This design was run with a modified .lib file in place of the original IHP SG13G2 PDK's. Gate delays, capacitances and power were changed (see the excerpt below), so these are not the results of the original IHP SG13G2. The PDK's .lef, .gds and wire RC files are unchanged.

File: src/rtl/uart_tx_sched_if.sv
// ---------------------------------------------------------------------------
// uart_tx_sched_if
//   Bundles the requester-side byte requests and the UART-side send/data
//   outputs of the UART transmit scheduler.
//
//   Signals:
//     req          NREQ   per-requester level request (data valid while high)
//     req_data     8*NREQ byte for requester i on bits [8i+7:8i]
//     gnt          NREQ   one-hot, one-cycle grant pulse
//     busy         1      frame window in progress
//     uart_send    1      one-cycle send strobe to the UART
//     uart_tx_data 8      byte to the UART, held stable between grants
//
//   Modports:
//     master : the requester/system side (drives req, req_data)
//     slave  : the scheduler (drives gnt, busy, uart_send, uart_tx_data)
// ---------------------------------------------------------------------------
interface uart_tx_sched_if #(
    parameter int NREQ = 4
);
    logic [NREQ-1:0]   req;
    logic [8*NREQ-1:0] req_data;
    logic [NREQ-1:0]   gnt;
    logic              busy;
    logic              uart_send;
    logic [7:0]        uart_tx_data;

    modport master (
        output req,
        output req_data,
        input  gnt,
        input  busy,
        input  uart_send,
        input  uart_tx_data
    );

    modport slave (
        input  req,
        input  req_data,
        output gnt,
        output busy,
        output uart_send,
        output uart_tx_data
    );
endinterface

File: src/rtl/uart_tx_sched.sv
// ---------------------------------------------------------------------------
// uart_tx_sched
//   Round-robin scheduler sharing one 8N1 UART transmitter among NREQ byte
//   requesters. One byte is granted at a time: a one-cycle send strobe is
//   issued, then further sends are blocked for FRAME_CYCLES cycles because
//   the UART has no busy flag of its own.
//
//   Ports:
//     clk  in   system clock, rising edge
//     rst  in   asynchronous, active-high reset
//     bus  slave modport of uart_tx_sched_if (req/req_data in,
//          gnt/busy/uart_send/uart_tx_data out, all outputs registered)
//
//   Parameters:
//     NREQ          number of requesters (2..8)
//     FRAME_CYCLES  clk cycles reserved per byte after a send
//     CNT_WIDTH     frame counter width, 2**CNT_WIDTH > FRAME_CYCLES
//
//   Build option:
//     UART_SCHED_PRIO0_EN  when defined, requester 0 has strict priority and
//                          the remaining requesters rotate among themselves.
//                          Undefined: pure round-robin over all requesters.
// ---------------------------------------------------------------------------
module uart_tx_sched #(
    parameter int NREQ         = 4,
    parameter int FRAME_CYCLES = 12600,
    parameter int CNT_WIDTH    = 14
) (
    input  logic             clk,
    input  logic             rst,
    uart_tx_sched_if.slave   bus
);
    localparam int LAST_W = $clog2(NREQ);

    typedef enum logic {
        IDLE = 1'b0,
        WAIT = 1'b1
    } state_t;

    state_t               state, state_nxt;
    logic [CNT_WIDTH-1:0] cnt, cnt_nxt;
    logic [LAST_W-1:0]    last, last_nxt;
    logic [NREQ-1:0]      gnt_q, gnt_nxt;
    logic                 send_q, send_nxt;
    logic                 busy_q, busy_nxt;
    logic [7:0]           data_q, data_nxt;

    logic [LAST_W-1:0]    win;
    logic                 win_vld;
    logic [LAST_W-1:0]    idx;

    // Winner search: first set request scanning last+1, last+2, ... mod NREQ.
    // The pointer starts at NREQ-1 after reset so requester 0 is first.
    always_comb begin
        win     = '0;
        win_vld = 1'b0;
        idx     = '0;
        for (int k = 1; k <= NREQ; k++) begin
            idx = LAST_W'((int'(last) + k) % NREQ);
`ifdef UART_SCHED_PRIO0_EN
            // Requester 0 is handled by the priority override below.
            if (!win_vld && bus.req[idx] && (idx != '0)) begin
`else
            if (!win_vld && bus.req[idx]) begin
`endif
                win     = idx;
                win_vld = 1'b1;
            end
        end
`ifdef UART_SCHED_PRIO0_EN
        if (bus.req[0]) begin
            win     = '0;
            win_vld = 1'b1;
        end
`endif
    end

    // Next-state and next-output logic; every output is registered below,
    // so there is no combinational path from req to gnt or uart_send.
    always_comb begin
        state_nxt = state;
        cnt_nxt   = cnt;
        last_nxt  = last;
        gnt_nxt   = '0;
        send_nxt  = 1'b0;
        busy_nxt  = busy_q;
        data_nxt  = data_q;   // byte held through WAIT and IDLE
        case (state)
            IDLE: begin
                if (win_vld) begin
                    gnt_nxt[win] = 1'b1;
                    send_nxt     = 1'b1;
                    data_nxt     = bus.req_data[int'(win)*8 +: 8];
`ifdef UART_SCHED_PRIO0_EN
                    // Priority wins by requester 0 do not disturb the rotation.
                    if (win != '0) begin
                        last_nxt = win;
                    end
`else
                    last_nxt = win;
`endif
                    cnt_nxt   = CNT_WIDTH'(FRAME_CYCLES - 1);
                    busy_nxt  = 1'b1;
                    state_nxt = WAIT;
                end
            end
            WAIT: begin
                // Counts FRAME_CYCLES-1 down to 0: exactly FRAME_CYCLES cycles.
                if (cnt == '0) begin
                    busy_nxt  = 1'b0;
                    state_nxt = IDLE;
                end else begin
                    cnt_nxt = cnt - 1'b1;
                end
            end
            default: begin
                state_nxt = IDLE;
                busy_nxt  = 1'b0;
            end
        endcase
    end

    always_ff @(posedge clk or posedge rst) begin
        if (rst) begin
            state  <= IDLE;
            cnt    <= '0;
            last   <= LAST_W'(NREQ - 1);
            gnt_q  <= '0;
            send_q <= 1'b0;
            busy_q <= 1'b0;
            data_q <= 8'h00;
        end else begin
            state  <= state_nxt;
            cnt    <= cnt_nxt;
            last   <= last_nxt;
            gnt_q  <= gnt_nxt;
            send_q <= send_nxt;
            busy_q <= busy_nxt;
            data_q <= data_nxt;
        end
    end

    assign bus.gnt          = gnt_q;
    assign bus.uart_send    = send_q;
    assign bus.busy         = busy_q;
    assign bus.uart_tx_data = data_q;

endmodule
File: src/flat_wrapper.sv
// flat-port wrapper written by rule: the top's interface ports become plain ports
module uart_tx_sched_flat 
#(
    parameter int NREQ         = 4,
    parameter int FRAME_CYCLES = 12600,
    parameter int CNT_WIDTH    = 14
)
  (clk, rst, bus_req, bus_req_data, bus_gnt, bus_busy, bus_uart_send, bus_uart_tx_data);
  uart_tx_sched_if #(.NREQ(NREQ)) bus_i ();
  input  logic clk;
  input  logic rst;
  input wire logic [$bits(bus_i.req)-1:0] bus_req;
  input wire logic [$bits(bus_i.req_data)-1:0] bus_req_data;
  output wire logic [$bits(bus_i.gnt)-1:0] bus_gnt;
  output wire logic [$bits(bus_i.busy)-1:0] bus_busy;
  output wire logic [$bits(bus_i.uart_send)-1:0] bus_uart_send;
  output wire logic [$bits(bus_i.uart_tx_data)-1:0] bus_uart_tx_data;
  assign bus_i.req = bus_req;
  assign bus_i.req_data = bus_req_data;
  assign bus_gnt = bus_i.gnt;
  assign bus_busy = bus_i.busy;
  assign bus_uart_send = bus_i.uart_send;
  assign bus_uart_tx_data = bus_i.uart_tx_data;
  uart_tx_sched #(.NREQ(NREQ), .FRAME_CYCLES(FRAME_CYCLES), .CNT_WIDTH(CNT_WIDTH)) u_core (.clk(clk), .rst(rst), .bus(bus_i));
endmodule
File: config.mk
export PLATFORM = ihp-sg13g2
export DESIGN_NAME = uart_tx_sched_flat
export DESIGN_NICKNAME = d
export VERILOG_FILES = /design/src/rtl/uart_tx_sched_if.sv /design/src/rtl/uart_tx_sched.sv /design/src/flat_wrapper.sv
export SDC_FILE = /design/constraint.sdc
export NUM_CORES = 1
export LEC_CHECK = 0
export ABC_AREA = 1
export BUFFER_PORTS_ARGS = -buffer_cell sg13g2_buf_2
export CORE_ASPECT_RATIO = 1.4
export CORE_UTILIZATION = 40
export CTS_CLUSTER_SIZE = 4
export DETAILED_ROUTE_END_ITERATION = 10
export LIB_FILES = /design/modified/sg13g2_stdcell_typ_1p20V_25C.lib
export PLACE_DENSITY = 0.74
export SKIP_LAST_GASP = 1
export SLEW_MARGIN = 5
export SYNTH_ARGS = -nofsm -noshare
export SYNTH_HDL_FRONTEND = slang
export SYNTH_SLANG_ARGS = --single-unit
File: constraint.sdc
create_clock -name clk -period 1.15 [get_ports clk]
set_input_delay 0.23 -clock clk [delete_from_list [all_inputs] [get_ports clk]]
set_output_delay 0.23 -clock clk [all_outputs]
set_load 0.1 [all_outputs]
File: ihp-sg13g2_excerpts/config.mk
# Some lines of ihp-sg13g2/config.mk
# The design's config.mk overrides what is set with ?=.
export DONT_USE_CELLS += \
sg13g2_lgcp_1 \
sg13g2_sighold \
sg13g2_slgcp_1 \
sg13g2_dfrbp_2
export IO_PLACER_V ?= Metal2
export IO_PLACER_H ?= Metal3
export CORE_MARGIN ?= 17.5
export PLACE_DENSITY ?= 0.65
export MIN_ROUTING_LAYER    ?= Metal2
export MAX_ROUTING_LAYER    ?= Metal5
File: ihp-sg13g2_excerpts/tech.lef
# Some lines of ihp-sg13g2/lef/sg13g2_tech.lef
LAYER Metal2
  TYPE ROUTING ;
  DIRECTION VERTICAL ;
  PITCH 0.48 ;
  WIDTH 0.20 ;
END Metal2
LAYER Metal3
  TYPE ROUTING ;
  DIRECTION HORIZONTAL ;
  PITCH 0.42 ;
  WIDTH 0.20 ;
END Metal3
LAYER Metal4
  TYPE ROUTING ;
  DIRECTION VERTICAL ;
  PITCH 0.48 ;
  WIDTH 0.20 ;
END Metal4
LAYER Metal5
  TYPE ROUTING ;
  DIRECTION HORIZONTAL ;
  PITCH 0.42 ;
  WIDTH 0.20 ;
END Metal5
# Some lines of ihp-sg13g2/lef/sg13g2_stdcell.lef
SITE CoreSite
  CLASS CORE ;
  SIZE 0.48 BY 3.78 ;
END CoreSite
File: ihp-sg13g2_excerpts/setRC.tcl
# Some lines of ihp-sg13g2/setRC.tcl
# kohm/um and pF/um, for estimates until the routed wires are extracted.
set_layer_rc -layer Metal2 -resistance 2.53519E-03 -capacitance 1.69121E-04
set_layer_rc -layer Metal3 -resistance 1.54329E-03 -capacitance 1.82832E-04
set_layer_rc -layer Metal4 -resistance 6.31424E-04 -capacitance 1.66454E-04
set_layer_rc -layer Metal5 -resistance 6.84051E-04 -capacitance 8.57431E-05
set_wire_rc -signal -resistance 2.07259E-03 -capacitance 1.73072E-04
set_wire_rc -clock -resistance 2.48603E-03 -capacitance 1.44812E-04
File: ihp-sg13g2_excerpts/modified/cells.lib
/* Modified .lib (not the original IHP SG13G2 values) */
/* An excerpt, not the whole library; the values are the modified ones that the flow read. Cells:
   for some kinds of gate, the type with the most instances after synthesis of run 1. Some cells of
   the worst setup path after layout of run 1 are included. Delay tables are given for some arcs of
   that path, cut to the rows and columns near its slews and loads. The other tables are samples,
   cut to their first index points. Everything else is left out. */
/* /design/modified/sg13g2_stdcell_typ_1p20V_25C.lib (modified) */
library (sg13g2_stdcell_typ_1p20V_25C) {
  delay_model : table_lookup;
  capacitive_load_unit (1,pf);
  leakage_power_unit : "1pW";
  time_unit : "1ns";
  voltage_unit : "1V";
  input_threshold_pct_fall : 50;
  input_threshold_pct_rise : 50;
  nom_voltage : 1.2;
  output_threshold_pct_fall : 50;
  output_threshold_pct_rise : 50;
  slew_lower_threshold_pct_fall : 20;
  slew_lower_threshold_pct_rise : 20;
  slew_upper_threshold_pct_fall : 80;
  slew_upper_threshold_pct_rise : 80;
  power_lut_template (POWER_7x7ds1) {
    variable_1 : input_transition_time;
    variable_2 : total_output_net_capacitance;
  }
  lu_table_template (TIMING_DELAY_7x7ds1) {
    variable_1 : input_net_transition;
    variable_2 : total_output_net_capacitance;
  }
  power_lut_template (passive_POWER_7x1ds1) {
    variable_1 : input_transition_time;
  }
  cell (sg13g2_a21oi_1) {
    area : 9.072;
    cell_leakage_power : 129.359;
    pin (Y) {
      direction : "output";
      function : "!((A1*A2)+B1)";
      max_capacitance : 0.3;
      timing () {
        related_pin : "A1";
        timing_sense : negative_unate;
        timing_type : combinational;
        cell_fall (TIMING_DELAY_7x7ds1) {
          index_1 ("0.0186, 0.0966, 0.174");
          index_2 ("0.001, 0.0234, 0.039");
          values ( \
            "0.0252718, 0.0859373, 0.126914", \
            "0.0439249, 0.112824, 0.15417", \
            "0.0555944, 0.136471, 0.180118" \
          );
        }
      }
      internal_power () {
        related_pin : "B1";
        rise_power (POWER_7x7ds1) {
          index_1 ("0.0186, 0.0966");
          index_2 ("0.001, 0.0234");
          values ( \
            "0.00130082, 0.00156036", \
            "0.00126634, 0.00141601" \
          );
        }
      }
    }
    pin (A1) {
      direction : "input";
      capacitance : 0.00455102;
      rise_capacitance : 0.00450874;
      fall_capacitance : 0.0045933;
    }
    pin (A2) {
      direction : "input";
      capacitance : 0.00460473;
      rise_capacitance : 0.00467469;
      fall_capacitance : 0.00453477;
    }
    pin (B1) {
      direction : "input";
      capacitance : 0.00434622;
      rise_capacitance : 0.00445269;
      fall_capacitance : 0.00423976;
    }
  }
  cell (sg13g2_buf_1) {
    area : 7.2576;
    cell_leakage_power : 129.071;
    pin (X) {
      direction : "output";
      function : "A";
      max_capacitance : 0.3;
      timing () {
        related_pin : "A";
        timing_sense : positive_unate;
        timing_type : combinational;
        cell_fall (TIMING_DELAY_7x7ds1) {
          index_1 ("0.0186, 0.0966, 0.174");
          index_2 ("0.001, 0.0234");
          values ( \
            "0.029511, 0.060419", \
            "0.0478695, 0.0795962", \
            "0.0590358, 0.0915398" \
          );
        }
      }
    }
    pin (A) {
      direction : "input";
      capacitance : 0.00289714;
      rise_capacitance : 0.00293469;
      fall_capacitance : 0.00285958;
    }
  }
  cell (sg13g2_dfrbpq_1) {
    area : 48.9888;
    cell_leakage_power : 520.726;
    pin (Q) {
      direction : "output";
      function : "IQ";
      max_capacitance : 0.3;
    }
    pin (CLK) {
      direction : "input";
      capacitance : 0.00276968;
      rise_capacitance : 0.00296935;
      fall_capacitance : 0.00253673;
      internal_power () {
        rise_power (passive_POWER_7x1ds1) {
          index_1 ("0.0186, 0.0966");
          values ( \
            "0.0108259, 0.0104473" \
          );
        }
      }
    }
    pin (D) {
      direction : "input";
      capacitance : 0.00141962;
      rise_capacitance : 0.00140953;
      fall_capacitance : 0.00142972;
    }
    pin (RESET_B) {
      direction : "input";
      capacitance : 0.00508666;
      rise_capacitance : 0.00509659;
      fall_capacitance : 0.00507838;
    }
    ff (IQ,IQN) {
      clear : "RESET_B'";
      clocked_on : "CLK";
      next_state : "D";
    }
  }
  cell (sg13g2_dfrbpq_2) {
    area : 50.8032;
    pin (Q) {
      direction : "output";
      function : "IQ";
      max_capacitance : 0.6;
      timing () {
        related_pin : "CLK";
        timing_sense : non_unate;
        timing_type : rising_edge;
        cell_fall (TIMING_DELAY_7x7ds1) {
          index_1 ("0.0186, 0.0966, 0.174");
          index_2 ("0.001, 0.0468");
          values ( \
            "0.108417, 0.14896", \
            "0.132842, 0.173338", \
            "0.149297, 0.18979" \
          );
        }
      }
    }
    pin (CLK) {
      direction : "input";
      capacitance : 0.00277906;
      rise_capacitance : 0.00297907;
      fall_capacitance : 0.00254571;
    }
    pin (D) {
      direction : "input";
      capacitance : 0.00142328;
      rise_capacitance : 0.00141333;
      fall_capacitance : 0.00143324;
    }
    pin (RESET_B) {
      direction : "input";
      capacitance : 0.00513072;
      rise_capacitance : 0.00514108;
      fall_capacitance : 0.00512209;
    }
    ff (IQ,IQN) {
      clear : "RESET_B'";
      clocked_on : "CLK";
      next_state : "D";
    }
  }
  cell (sg13g2_inv_1) {
    area : 5.4432;
    cell_leakage_power : 59.853;
    pin (Y) {
      direction : "output";
      function : "!(A)";
      max_capacitance : 0.3;
      timing () {
        related_pin : "A";
        timing_sense : negative_unate;
        timing_type : combinational;
        cell_fall (TIMING_DELAY_7x7ds1) {
          index_1 ("0.0186, 0.0966, 0.174");
          index_2 ("0.001, 0.0234");
          values ( \
            "0.0145152, 0.0526682", \
            "0.0289695, 0.0860305", \
            "0.036797, 0.110883" \
          );
        }
      }
    }
    pin (A) {
      direction : "input";
      capacitance : 0.00361299;
      rise_capacitance : 0.00367819;
      fall_capacitance : 0.00354779;
    }
  }
  cell (sg13g2_nand2_2) {
    area : 10.8864;
    cell_leakage_power : 91.5391;
    pin (Y) {
      direction : "output";
      function : "!(A*B)";
      max_capacitance : 0.6;
    }
    pin (A) {
      direction : "input";
      capacitance : 0.00821968;
      rise_capacitance : 0.0083558;
      fall_capacitance : 0.00808357;
    }
    pin (B) {
      direction : "input";
      capacitance : 0.0083983;
      rise_capacitance : 0.0087499;
      fall_capacitance : 0.00804671;
    }
  }
  cell (sg13g2_nand2b_2) {
    area : 14.5152;
    pin (Y) {
      direction : "output";
      function : "!(!A_N*B)";
      max_capacitance : 0.6;
      timing () {
        related_pin : "A_N";
        timing_sense : positive_unate;
        timing_type : combinational;
        cell_rise (TIMING_DELAY_7x7ds1) {
          index_1 ("0.174, 0.3294");
          index_2 ("0.001, 0.0468, 0.078");
          values ( \
            "0.124566, 0.18975, 0.230106", \
            "0.160508, 0.228213, 0.268421" \
          );
        }
      }
    }
    pin (A_N) {
      direction : "input";
      capacitance : 0.00323353;
      rise_capacitance : 0.00328117;
      fall_capacitance : 0.0031859;
    }
    pin (B) {
      direction : "input";
      capacitance : 0.00825502;
      rise_capacitance : 0.00839132;
      fall_capacitance : 0.00811872;
    }
  }
  cell (sg13g2_nor2_1) {
    area : 7.2576;
    cell_leakage_power : 101.996;
    pin (Y) {
      direction : "output";
      function : "!(A+B)";
      max_capacitance : 0.3;
      timing () {
        related_pin : "A";
        timing_sense : negative_unate;
        timing_type : combinational;
        cell_rise (TIMING_DELAY_7x7ds1) {
          index_1 ("0.0186, 0.0966");
          index_2 ("0.001, 0.0234, 0.039");
          values ( \
            "0.0302025, 0.1245, 0.189141", \
            "0.0472396, 0.146909, 0.211767" \
          );
        }
      }
      internal_power () {
        related_pin : "B";
        rise_power (POWER_7x7ds1) {
          index_1 ("0.0186, 0.0966, 0.174");
          index_2 ("0.001, 0.0234, 0.039");
          values ( \
            "0.00124528, 0.00147819, 0.00147959", \
            "0.00119877, 0.00133699, 0.00135679", \
            "0.00128468, 0.00132466, 0.00133527" \
          );
        }
      }
    }
    pin (A) {
      direction : "input";
      capacitance : 0.00325353;
      rise_capacitance : 0.00322303;
      fall_capacitance : 0.00328402;
    }
    pin (B) {
      direction : "input";
      capacitance : 0.00312339;
      rise_capacitance : 0.00320226;
      fall_capacitance : 0.00304451;
    }
  }
  cell (sg13g2_nor3_1) {
    area : 9.072;
    pin (Y) {
      direction : "output";
      function : "!(A+B+C)";
      max_capacitance : 0.3;
      timing () {
        related_pin : "C";
        timing_sense : negative_unate;
        timing_type : combinational;
        cell_fall (TIMING_DELAY_7x7ds1) {
          index_1 ("0.0186, 0.0966, 0.174");
          index_2 ("0.001, 0.0234, 0.039");
          values ( \
            "0.0171822, 0.052781, 0.0766886", \
            "0.0341448, 0.085999, 0.112087", \
            "0.0430634, 0.110727, 0.141367" \
          );
        }
      }
    }
    pin (A) {
      direction : "input";
      capacitance : 0.00322175;
      rise_capacitance : 0.00317804;
      fall_capacitance : 0.00326545;
    }
    pin (B) {
      direction : "input";
      capacitance : 0.00323382;
      rise_capacitance : 0.00322354;
      fall_capacitance : 0.00324411;
    }
    pin (C) {
      direction : "input";
      capacitance : 0.00310167;
      rise_capacitance : 0.00318451;
      fall_capacitance : 0.00301883;
    }
  }
  cell (sg13g2_xnor2_1) {
    area : 14.5152;
    cell_leakage_power : 223.982;
    pin (Y) {
      direction : "output";
      function : "!(A^B)";
      max_capacitance : 0.3;
      timing () {
        related_pin : "A";
        timing_sense : non_unate;
        timing_type : combinational;
        cell_rise (TIMING_DELAY_7x7ds1) {
          index_1 ("0.0186, 0.0966");
          index_2 ("0.001, 0.0234, 0.039");
          values ( \
            "0.042429, 0.145404, 0.215551", \
            "0.0639115, 0.170495, 0.240926" \
          );
        }
      }
    }
    pin (A) {
      direction : "input";
      capacitance : 0.00612775;
      rise_capacitance : 0.00616393;
      fall_capacitance : 0.00609157;
    }
    pin (B) {
      direction : "input";
      capacitance : 0.00554626;
      rise_capacitance : 0.00556947;
      fall_capacitance : 0.00552304;
    }
  }
}
The following results are with the modified .lib, not the original.
Cells and area after synthesis of run 1, for the excerpt's cell types:

Cells by type
* inv_1: count 58, total area 315.7 µm²
* nor2_1: count 51, total area 370.1 µm²
* nor3_1: count 39, total area 353.8 µm²
* a21oi_1: count 36, total area 326.6 µm²
* dfrbpq_1: count 31, total area 1518.7 µm²
* xnor2_1: count 7, total area 101.6 µm²
* buf_1: count 5, total area 36.3 µm²
* nand2_2: count 3, total area 32.7 µm²
* types not in the excerpt (12): count 25, total area 266.7 µm²
* total: count 255, total area 3322.1 µm²

Worst setup path after layout of run 1, arc by arc:

Loads are pin plus wire capacitance. Wire resistance can move a delay away from a plain table lookup.

* kind: reg2reg
* launch clock arrival: 0.1147 ns

Arcs
* dfrbpq_2: arc CLK to Q, edges rise to fall, input wire delay 0.0000 ns, input slew 0.0187 ns, fanout 8, load capacitance 0.0408 pF, cell delay 0.1432 ns
* buf_1: arc A to X, edges fall to fall, input wire delay 0.0008 ns, input slew 0.0490 ns, fanout 3, load capacitance 0.0171 pF, cell delay 0.0590 ns
* a21oi_1: arc A1 to Y, edges fall to rise, input wire delay 0.0001 ns, input slew 0.0344 ns, fanout 2, load capacitance 0.0091 pF, cell delay 0.0642 ns
* inv_1: arc A to Y, edges rise to fall, input wire delay 0.0001 ns, input slew 0.0631 ns, fanout 1, load capacitance 0.0046 pF, cell delay 0.0307 ns
* nor2_1: arc A to Y, edges fall to rise, input wire delay 0.0000 ns, input slew 0.0206 ns, fanout 2, load capacitance 0.0091 pF, cell delay 0.0649 ns
* inv_1: arc A to Y, edges rise to fall, input wire delay 0.0000 ns, input slew 0.0648 ns, fanout 4, load capacitance 0.0186 pF, cell delay 0.0616 ns
* nor4_1: arc C to Y, edges fall to rise, input wire delay 0.0001 ns, input slew 0.0527 ns, fanout 2, load capacitance 0.0128 pF, cell delay 0.1795 ns
* nand2b_2: arc A_N to Y, edges rise to rise, input wire delay 0.0003 ns, input slew 0.1901 ns, fanout 4, load capacitance 0.0214 pF, cell delay 0.1573 ns
* buf_2: arc A to X, edges rise to rise, input wire delay 0.0004 ns, input slew 0.0586 ns, fanout 7, load capacitance 0.0321 pF, cell delay 0.0687 ns
* nor3_1: arc C to Y, edges rise to fall, input wire delay 0.0005 ns, input slew 0.0421 ns, fanout 1, load capacitance 0.0042 pF, cell delay 0.0280 ns
* nor3_1: arc A to Y, edges fall to rise, input wire delay 0.0000 ns, input slew 0.0278 ns, fanout 1, load capacitance 0.0053 pF, cell delay 0.0852 ns
* a21oi_1: arc A1 to Y, edges rise to fall, input wire delay 0.0000 ns, input slew 0.0738 ns, fanout 1, load capacitance 0.0038 pF, cell delay 0.0466 ns

* data arrival time: 1.1061 ns
* required time: 1.1894 ns
* path slack: 0.0834 ns

The following results are with the modified .lib, not the original.
==> out/metrics.cfg, run 1 <==
[logic_synthesis]
synth_flop_cell = dfrbpq_1
ys_warn_count = 1
yosysMostFrequentCell = inv_1
synth_top_area_cell = dfrbpq_1
ys_types = 20
synth_top_area_share = 0.4571
netlist_instances = 255
synth.area.top_cells = dfrbpq_1, nor2_1, nor3_1
synth_seq_cells = 31
synth_area_per_cell_um2 = 13.03
syn_nets = 293
ys_seq_area_frac = 0.4571
synth_common_cells = inv_1, nor2_1, nor3_1
syn_area_um2 = 3322

[final_layout]
finalNetCount = 381
multi_input_area_um2 = 1455
drive_gt1_frac = 0.2456
regArea_um2 = 1520
final_util = 0.5153
final_cells = 342
antenna_cells = 0
fillCellCount = 503
area_growth_pct = 25.29

[pwr]
p_leak_uw = 0.3050
peakVddDrop_v = 0.01054
power.density_nw_per_um2 = 1212
power_uw = 5045

[sta]
drv_fanout = 0
drv_slew = 0
finalCritPeriodShare = 0.9275
finalSetupViolCount = 0
tns_ns = 0
fin_skew_ns = 0.003478
tightestPinTransition_ns = 0.1901
period_minus_slack_ns = 1.067
max_freq_mhz = 937.5
final-hold-violation-count = 0
maxSlewHeadroom = 0.9242

[worst_hold_path]
hp-start = u_core.bus.uart_tx_data[5]
hold_depth = 2
hp-class = register to register
whs_endpoint = u_core.bus.uart_tx_data[5]

[critical_path]
start_kind = register
crit_required_ns = 1.19
r2r_setup_slack_ns = 0.08
reg2reg_from = u_core.last[0]
reg2reg_depth = 11
critPathMaxFanout = 8
worst_ep_arrival_time_ns = 1.11
worstSetupPathType = register to register
worstReg2RegEnd = u_core.bus.uart_tx_data[1]
end_kind = register

[clock_network]
ctsHtreeMaxLevel = 3
clkTransAtPathRegs_ns = 0.02
insertion_delay_ns = 0.12
cts_sinks = 31
holdBufCountCts = 0
cts_tree = built
cts_inserted_buffers = 9
clk_path_buf_depth = 2
cts_root_buf = buf_4

[detailed_routing]
drcViolationCount = 0
wl_per_cell_um = 20.81
drt_iter0_drc = 139
postRouteAntennaNets = 0
first_pass_iters = 4
vias_per_cell = 5.360
routed_wirelength_um = 7118
num_vias = 1833

[grt]
grtUsageTotal = 0.06260
grt_start_max_net_pins = 9
overflow = 0
grt_pass1_vias = 1740
grt_antenna_before_repair = 0
grt_pass1_wl_um = 10790

[die]
die_y_um = 142.8
fp.dieW_um = 112.0
taps = 0
dieArea_um2 = 16000
core_area_um2 = 8078
rows = 28
num_io_pins = 52
initial_core_util = 0.4113

[placed_design]
hpwlAfterDp_um = 5725
gp_congestion = 0.5200
numPortBuffers = 51
place_inst = 327

[flow_run]
max-cap-violations = 0

[run_status]
status = finished clean

per-stage QoR:
| stage | worst slack, ns | cell area, um^2 | hold WS, ns |
|---|---|---|---|
| floorplan | 0.04924 | 3322 | 0.1945 |
| global placement | 0.03534 | 3959 | 0.1982 |
| detailed placement | -0.01815 | 3959 | 0.2023 |
| CTS | 0.04478 | 4097 | 0.2065 |
| global route | -0.004037 | 4162 | 0.2202 |
| finish | 0.08335 | 4162 | 0.2041 |
per-layer routing:
layer   vias to the layer above  routed length [um]  GRT usage
Metal5                        -                   0          0
Metal4                        0                 171          0
Metal3                       28                2699    0.08127
Metal2                      806                4247     0.1826
Metal1                      999                   -          -
cells in the final DEF (no fill, tap or decap):
master	n
buf_4	9
nor3_1	38
buf_2	58
inv_2	2
xnor2_1	7
nor2_1	50
nor4_2	2
nor3_2	2
inv_1	57
nor2_2	3
nand2_2	3
dfrbpq_2	1
nand2_1	2
dfrbpq_1	30
a21oi_2	1
nor2b_1	10
nand2b_2	1
nand3_1	1
buf_1	25
nor4_1	1
a21oi_1	36
nor2b_2	1
a22oi_1	1
buf_8	1
layout make-up:
cell class | instances | area share
flip-flops and latches | 31 | 0.3653
multi-input cells | 159 | 0.3496
repair buffers | 83 | 0.1739
inverters | 59 | 0.07803
clock buffers | 10 | 0.03313
how the worst max path moves through the flow:
stage | from | end | slack (ns)
5_1_grt | u_core.last[0] | u_core.bus.uart_tx_data[2] | -0.004
3_5_place_dp | bus_req[0] | u_core.bus.uart_tx_data[5] | -0.02
3_3_place_gp | bus_req[3] | u_core.bus.uart_tx_data[2] | 0.04
2_1_floorplan | u_core.cnt[0] | u_core.cnt[0] | 0.05
6_report | u_core.last[0] | u_core.bus.uart_tx_data[1] | 0.08
4_1_cts | u_core.cnt[0] | u_core.cnt[7] | 0.04
logic make-up after synthesis:
family	after synthesis	synth area share
xor gates and xnor gates	7	0.03058
buffers and inverters	65	0.1109
DFF	31	0.4571
AOI/OAI and AO/OA	38	0.1059
and+or+nand+nor	114	0.2955
repair_timing:
action	in CTS	in global routing
hold endpoints to repair	0	0
endpoints found under the setup margin	0	19
gates resized for setup	0	8
setup buffers	0	5
power breakdown:
group	internal, uW	switching, uW	total, uW
Combinational	539	1900	2440
Sequential	1940	188	2130
Clock	211	263	474
worst max-delay path: stages, from the launching register on:
cell and delay, ns:
dfrbpq_2 0.14, buf_1 0.06, a21oi_1 0.06, inv_1 0.03, nor2_1 0.06, inv_1 0.06, nor4_1 0.18, nand2b_2 0.16
buf_2 0.07, nor3_1 0.03, nor3_1 0.09, a21oi_1 0.05
sequential cells by signal (all words and copies together) (netlist names):
register                 flops
u_core.cnt                  14
u_core.bus.uart_tx_data      8
u_core.bus.gnt               4
u_core.last                  2
u_core.bus.busy              1
u_core.bus.uart_send         1
u_core.state                 1
Note: power is estimated with default switching activity, not from simulation.
==> run 2, diff against run 1 <==
PLACE_DENSITY = 0.71   (was 0.74)
clock period = 1.4 ns   (was 1.15 ns; I/O delays follow)
The following results are with the modified .lib, not the original.
==> run 2 against run 1 <==
Sequential power is 18% lower. Global-route usage decreased by 0.16 points. Clock-buffer cell count unchanged. Highest routed layer unchanged. Clock skew decreased by 0.0012 ns. Worst hold slack got worse by 0.0024 ns. Final area is 3.5% lower. Critical path depth increased by 2.
==> out/metrics.cfg, run 2 (same netlist as run 1, synthesis figures left out) <==
[sta]
tns_ns = 0
period_minus_slack_ns = 1.244
finalSetupViolCount = 0
final-hold-violation-count = 0
tightestPinTransition_ns = 0.1817
max_freq_mhz = 803.6
maxSlewHeadroom = 0.9275
finalCritPeriodShare = 0.8889
fin_skew_ns = 0.002246
drv_slew = 0
drv_fanout = 0
rsz0062_at_grt = no

[clock_network]
cts_inserted_buffers = 9
cts_sinks = 31
clkTransAtPathRegs_ns = 0.02
holdBufCountCts = 0
insertion_delay_ns = 0.12
cts_root_buf = buf_4
ctsHtreeMaxLevel = 3
postCtsSetupBuffers = 0
post_cts_resize_count = 0
cts_tree = built
clk_path_buf_depth = 2

[final_layout]
fillCellCount = 502
area_growth_pct = 20.86
top_register = u_core.cnt
largest_reg_flops = 14
drive_gt1_frac = 0.2128
final_cell_mix = inv_1, nor2_1, buf_2, nor3_1, a21oi_1
final_util = 0.4971
finalNetCount = 368
mostFrequentLayoutCell = inv_1
antenna_cells = 0

[pwr]
peakVddDrop_v = 0.008698
p_leak_uw = 0.3186
power.density_nw_per_um2 = 1003

[grt]
grt_pass1_vias = 1746
grt_antenna_before_repair = 0
grtUsageTotal = 0.06096
grt_start_max_net_pins = 9
grt_pass1_wl_um = 10730
overflow = 0

[detailed_routing]
postRouteAntennaNets = 0
drt_iter0_drc = 118
drcViolationCount = 0
wl_per_cell_um = 20.24
routed_wirelength_um = 6658
first_pass_iters = 4
vias_per_cell = 5.362
num_vias = 1764

[die]
rows = 28
die_y_um = 142.8
taps = 0
initial_core_util = 0.4113
core_area_um2 = 8078
num_io_pins = 52
dieArea_um2 = 16000
fp.dieW_um = 112.0

[placed_design]
numPortBuffers = 51
hpwlAfterDp_um = 5490
gp_congestion = 0.5416

[critical_path]
end_kind = register
worst_ep_arrival_time_ns = 1.28
worstSetupPathType = register to register
critPathMaxFanout = 8
start_kind = register
crit_required_ns = 1.44

[run_status]
status = finished clean

[flow_run]
max-cap-violations = 0

[worst_hold_path]
hp-class = register to register

==> run 2: changes by cell type in the layout (fill, tap and decap cells not counted), sizes merged <==
cell,previous run,this run
buf,93,80
==> run 2: routing by layer <==
metal | vias to the layer above | track usage | routed length (um)
Metal1 | 976 | - | -
Metal5 | - | 0 | 0
Metal3 | 30 | 0.08400 | 2555
Metal2 | 758 | 0.1713 | 3953
Metal4 | 0 | 0 | 149
==> run 2: layout make-up <==
class	count	area (um^2)	area share
Clock buffer	10	137.9	0.03434
Inverter	59	323.0	0.08043
Multi-Input combinational cell	159	1435	0.3574
Sequential cell	31	1519	0.3782
Timing Repair Buffer	70	600.6	0.1496
==> run 2: final timing paths <==
path / start / endpoint / slack (ns) / depth (start not counted)
worst max-delay path: u_core.last[0] / u_core.bus.uart_tx_data[0] / 0.16 / 13
min in group asynchronous: rst / u_core.cnt[0] / 0.36 / 2
worst max register to register: u_core.last[0] / u_core.bus.uart_tx_data[0] / 0.16 / 13
max in group asynchronous: rst / u_core.bus.uart_send / 0.76 / 4
worst min register to register: u_core.bus.uart_tx_data[6] / u_core.bus.uart_tx_data[6] / 0.20 / 2
worst min-delay path: u_core.bus.uart_tx_data[6] / u_core.bus.uart_tx_data[6] / 0.20 / 2
==> run 2: stage by stage <==
stage	power [uW]	setup WS [ns]	hold WS, ns	instances	cell area (um^2)
5_1_grt	4335	0.01246	0.2188	329	4015
4_1_cts	4048	0.1723	0.2038	329	4015
3_5_place_dp	3645	0.1102	0.1982	319	3877
3_3_place_gp	3606	0.1263	0.1971	319	3877
6_report	4028	0.1556	0.2016	329	4015
2_1_floorplan	3169	0.2510	0.1945	255	3322
==> run 2: worst max-delay path, cell delays in order (launching register included) <==
cell and delay [ns]:
dfrbpq_1 0.15, buf_1 0.10, nor2_1 0.04, a21oi_1 0.06, nor2b_1 0.11, a21oi_1 0.06
inv_1 0.05, nor3_1 0.03, a21oi_1 0.07, nand2b_1 0.18, buf_1 0.10, nor2_1 0.10
a21oi_1 0.06, a21oi_1 0.05
==> run 2: power by group <==
group / internal, uW / switching [uW] / total, uW
combinational: 389 / 1520 / 1900
sequential: 1590 / 146 / 1740
clock: 173 / 212 / 385
total: 2150 / 1870 / 4030
==> run 3, diff against run 2 <==
ABC_AREA = not set   (was 1)
PLACE_DENSITY = 0.72   (was 0.71)
The following results are with the modified .lib, not the original.
==> run 3 against run 2 <==
Worst setup slack improved by 0.20 ns. Total power is 55% lower. Via count is 20% lower. Worst hold slack lost 0.011 ns. Sequential power down 33%. Combinational power fell by 86%. Clock power is 2% lower. Global-route usage shrank 0.33 points. Cell count fell by 30%. Clock skew shrank 0.00083 ns. Highest routed layer unchanged.
==> out/metrics.cfg, run 3 <==
[final_layout]
drive_gt1_frac = 0.2900
finalNetCount = 270
top_register = u_core.cnt
mostFrequentLayoutCell = buf_2
largest_reg_flops = 14
antenna_cells = 0
final_util = 0.5103
final_cells = 231
fillCellCount = 408
final_cell_mix = buf_2, dfrbpq_1, buf_1, inv_1
area_growth_pct = 20.62

[detailed_routing]
drt_iter0_drc = 112
routed_wirelength_um = 5916
first_pass_iters = 4
route.metal4.wl_um = 194
route.metal3.wl_um = 2255
wl_metal2_um = 3466
wl_per_cell_um = 25.61
vias_per_cell = 6.082
drcViolationCount = 0
postRouteAntennaNets = 0
num_vias = 1405

[clock_network]
clk_path_buf_depth = 2
cts_root_buf = buf_4
cts_sinks = 31
holdBufCountCts = 0
insertion_delay_ns = 0.12
postCtsSetupBuffers = 0
clkTransAtPathRegs_ns = 0.02
post_cts_resize_count = 0
cts_inserted_buffers = 9
ctsHtreeMaxLevel = 3
cts_tree = built

[logic_synthesis]
ys_warn_count = 1
yosysMostFrequentCell = dfrbpq_1
synth_top_area_cell = dfrbpq_1
synth_seq_cells = 31
synth_common_cells = dfrbpq_1, inv_1, mux2_1, o21ai_1, nor2_1
synth.area.top_cells = dfrbpq_1, mux4_1, mux2_1
ys_types = 31
synth_flop_cell = dfrbpq_1
ys_seq_area_frac = 0.4973
syn_area_um2 = 3054
synth_top_area_share = 0.4973
synth_area_per_cell_um2 = 18.62
netlist_instances = 164
syn_nets = 202

[sta]
tightestPinTransition_ns = 0.2343
tns_ns = 0
fin_skew_ns = 0.001413
final-hold-violation-count = 0
drv_slew = 0
finalSetupViolCount = 0
rsz0062_at_grt = no
drv_fanout = 0
finalCritPeriodShare = 0.7457
period_minus_slack_ns = 1.044
fin_hold_ws_ns = 0.1906
maxSlewHeadroom = 0.9066
max_freq_mhz = 957.9

[worst_hold_path]
hp-start = u_core.bus.busy
hp-class = register to register

[grt]
grt_pass1_vias = 1454
grt_start_max_net_pins = 9
grt_antenna_before_repair = 0
overflow = 0
grtUsageTotal = 0.05765
grt_pass1_wl_um = 9295

[die]
die_y_um = 138.4
initial_core_util = 0.4231
taps = 0
core_area_um2 = 7218
fp.dieW_um = 108.8
dieArea_um2 = 15060
num_io_pins = 52
rows = 26

[critical_path]
end_kind = register
worstReg2RegEnd = u_core.cnt[1]
reg2reg_depth = 6
critPathMaxFanout = 7
start_kind = register
crit_path_cell_trace = nor4_2 > nand3_1 > o21ai_1 > buf_1 > mux2_1 > a22oi_1
reg2reg_from = u_core.cnt[0]
critical_path.max_stage_delay_ns = 0.19
crit_required_ns = 1.44
crit_path_start = u_core.cnt[0]
worst_ep_arrival_time_ns = 1.08
r2r_setup_slack_ns = 0.36
critPathSlowestCell = nor4_2
worstSetupPathType = register to register
critPathCapture = u_core.cnt[1]

[pwr]
power_uw = 1810
power.density_nw_per_um2 = 491.3
peakVddDrop_v = 0.005235
p_leak_uw = 0.2806

[flow_run]
max-cap-violations = 0

[run_status]
status = finished clean

[placed_design]
gp_congestion = 0.5069
numPortBuffers = 51
hpwlAfterDp_um = 4762
place_inst = 221

-- run 3: layer usage --
metal   global-route usage  vias up  part of all wire
Metal5                   0        -                 0
Metal4                   0        0             0.033
Metal3             0.07280       35              0.38
Metal2              0.1714      622              0.59
Metal1                   -      748                 -
-- run 3: worst min-delay path by stage --
stage               slack [ns]  depth (start not counted)         endpoint
finish                    0.19                          2  u_core.bus.busy
global route              0.21                          2  u_core.bus.busy
global placement          0.18                          2  u_core.bus.busy
CTS                       0.19                          2  u_core.bus.busy
detailed placement        0.19                          2  u_core.bus.busy
floorplan                 0.19                          2    u_core.cnt[5]
-- run 3: area by class of cell --
type | instances | area [um^2] | area share
multi-input combinational | 109 | 1372 | 0.3724
timing repair buffer | 66 | 571.5 | 0.1552
clock buffer | 10 | 137.9 | 0.03744
sequential | 31 | 1519 | 0.4123
inverter | 15 | 83.46 | 0.02266
-- run 3: kinds of logic after synthesis --
kind of cell           share of synthesized area
AO/OA/AOI/OAI                             0.1010
XOR/XNOR                                0.004754
buffers and inverters                    0.05348
flip-flops                                0.4973
multiplexers                              0.1646
AND/OR/NAND/NOR                           0.1789
-- run 3: worst max-delay path: cells and delay by family, from the launching register on --
kind	cells	cell delay, ns
and+or+nand+nor	2	0.36
DFF	1	0.15
buffers and inverters	1	0.11
AOI/OAI and AO/OA	2	0.19
muxes	1	0.15
-- run 3: power by group --
part           switching (uW)  total [uW]  internal, uW
combinational             174         258          84.1
clock                     204         377           173
sequential               15.7        1170          1160
-- run 3: per-stage QoR --
step	area [um^2]	setup WS, ns
3_5_place_dp	3545	0.3079
4_1_cts	3683	0.3514
2_1_floorplan	3054	0.3442
3_3_place_gp	3545	0.3173
6_report	3683	0.3561
5_1_grt	3683	0.2178
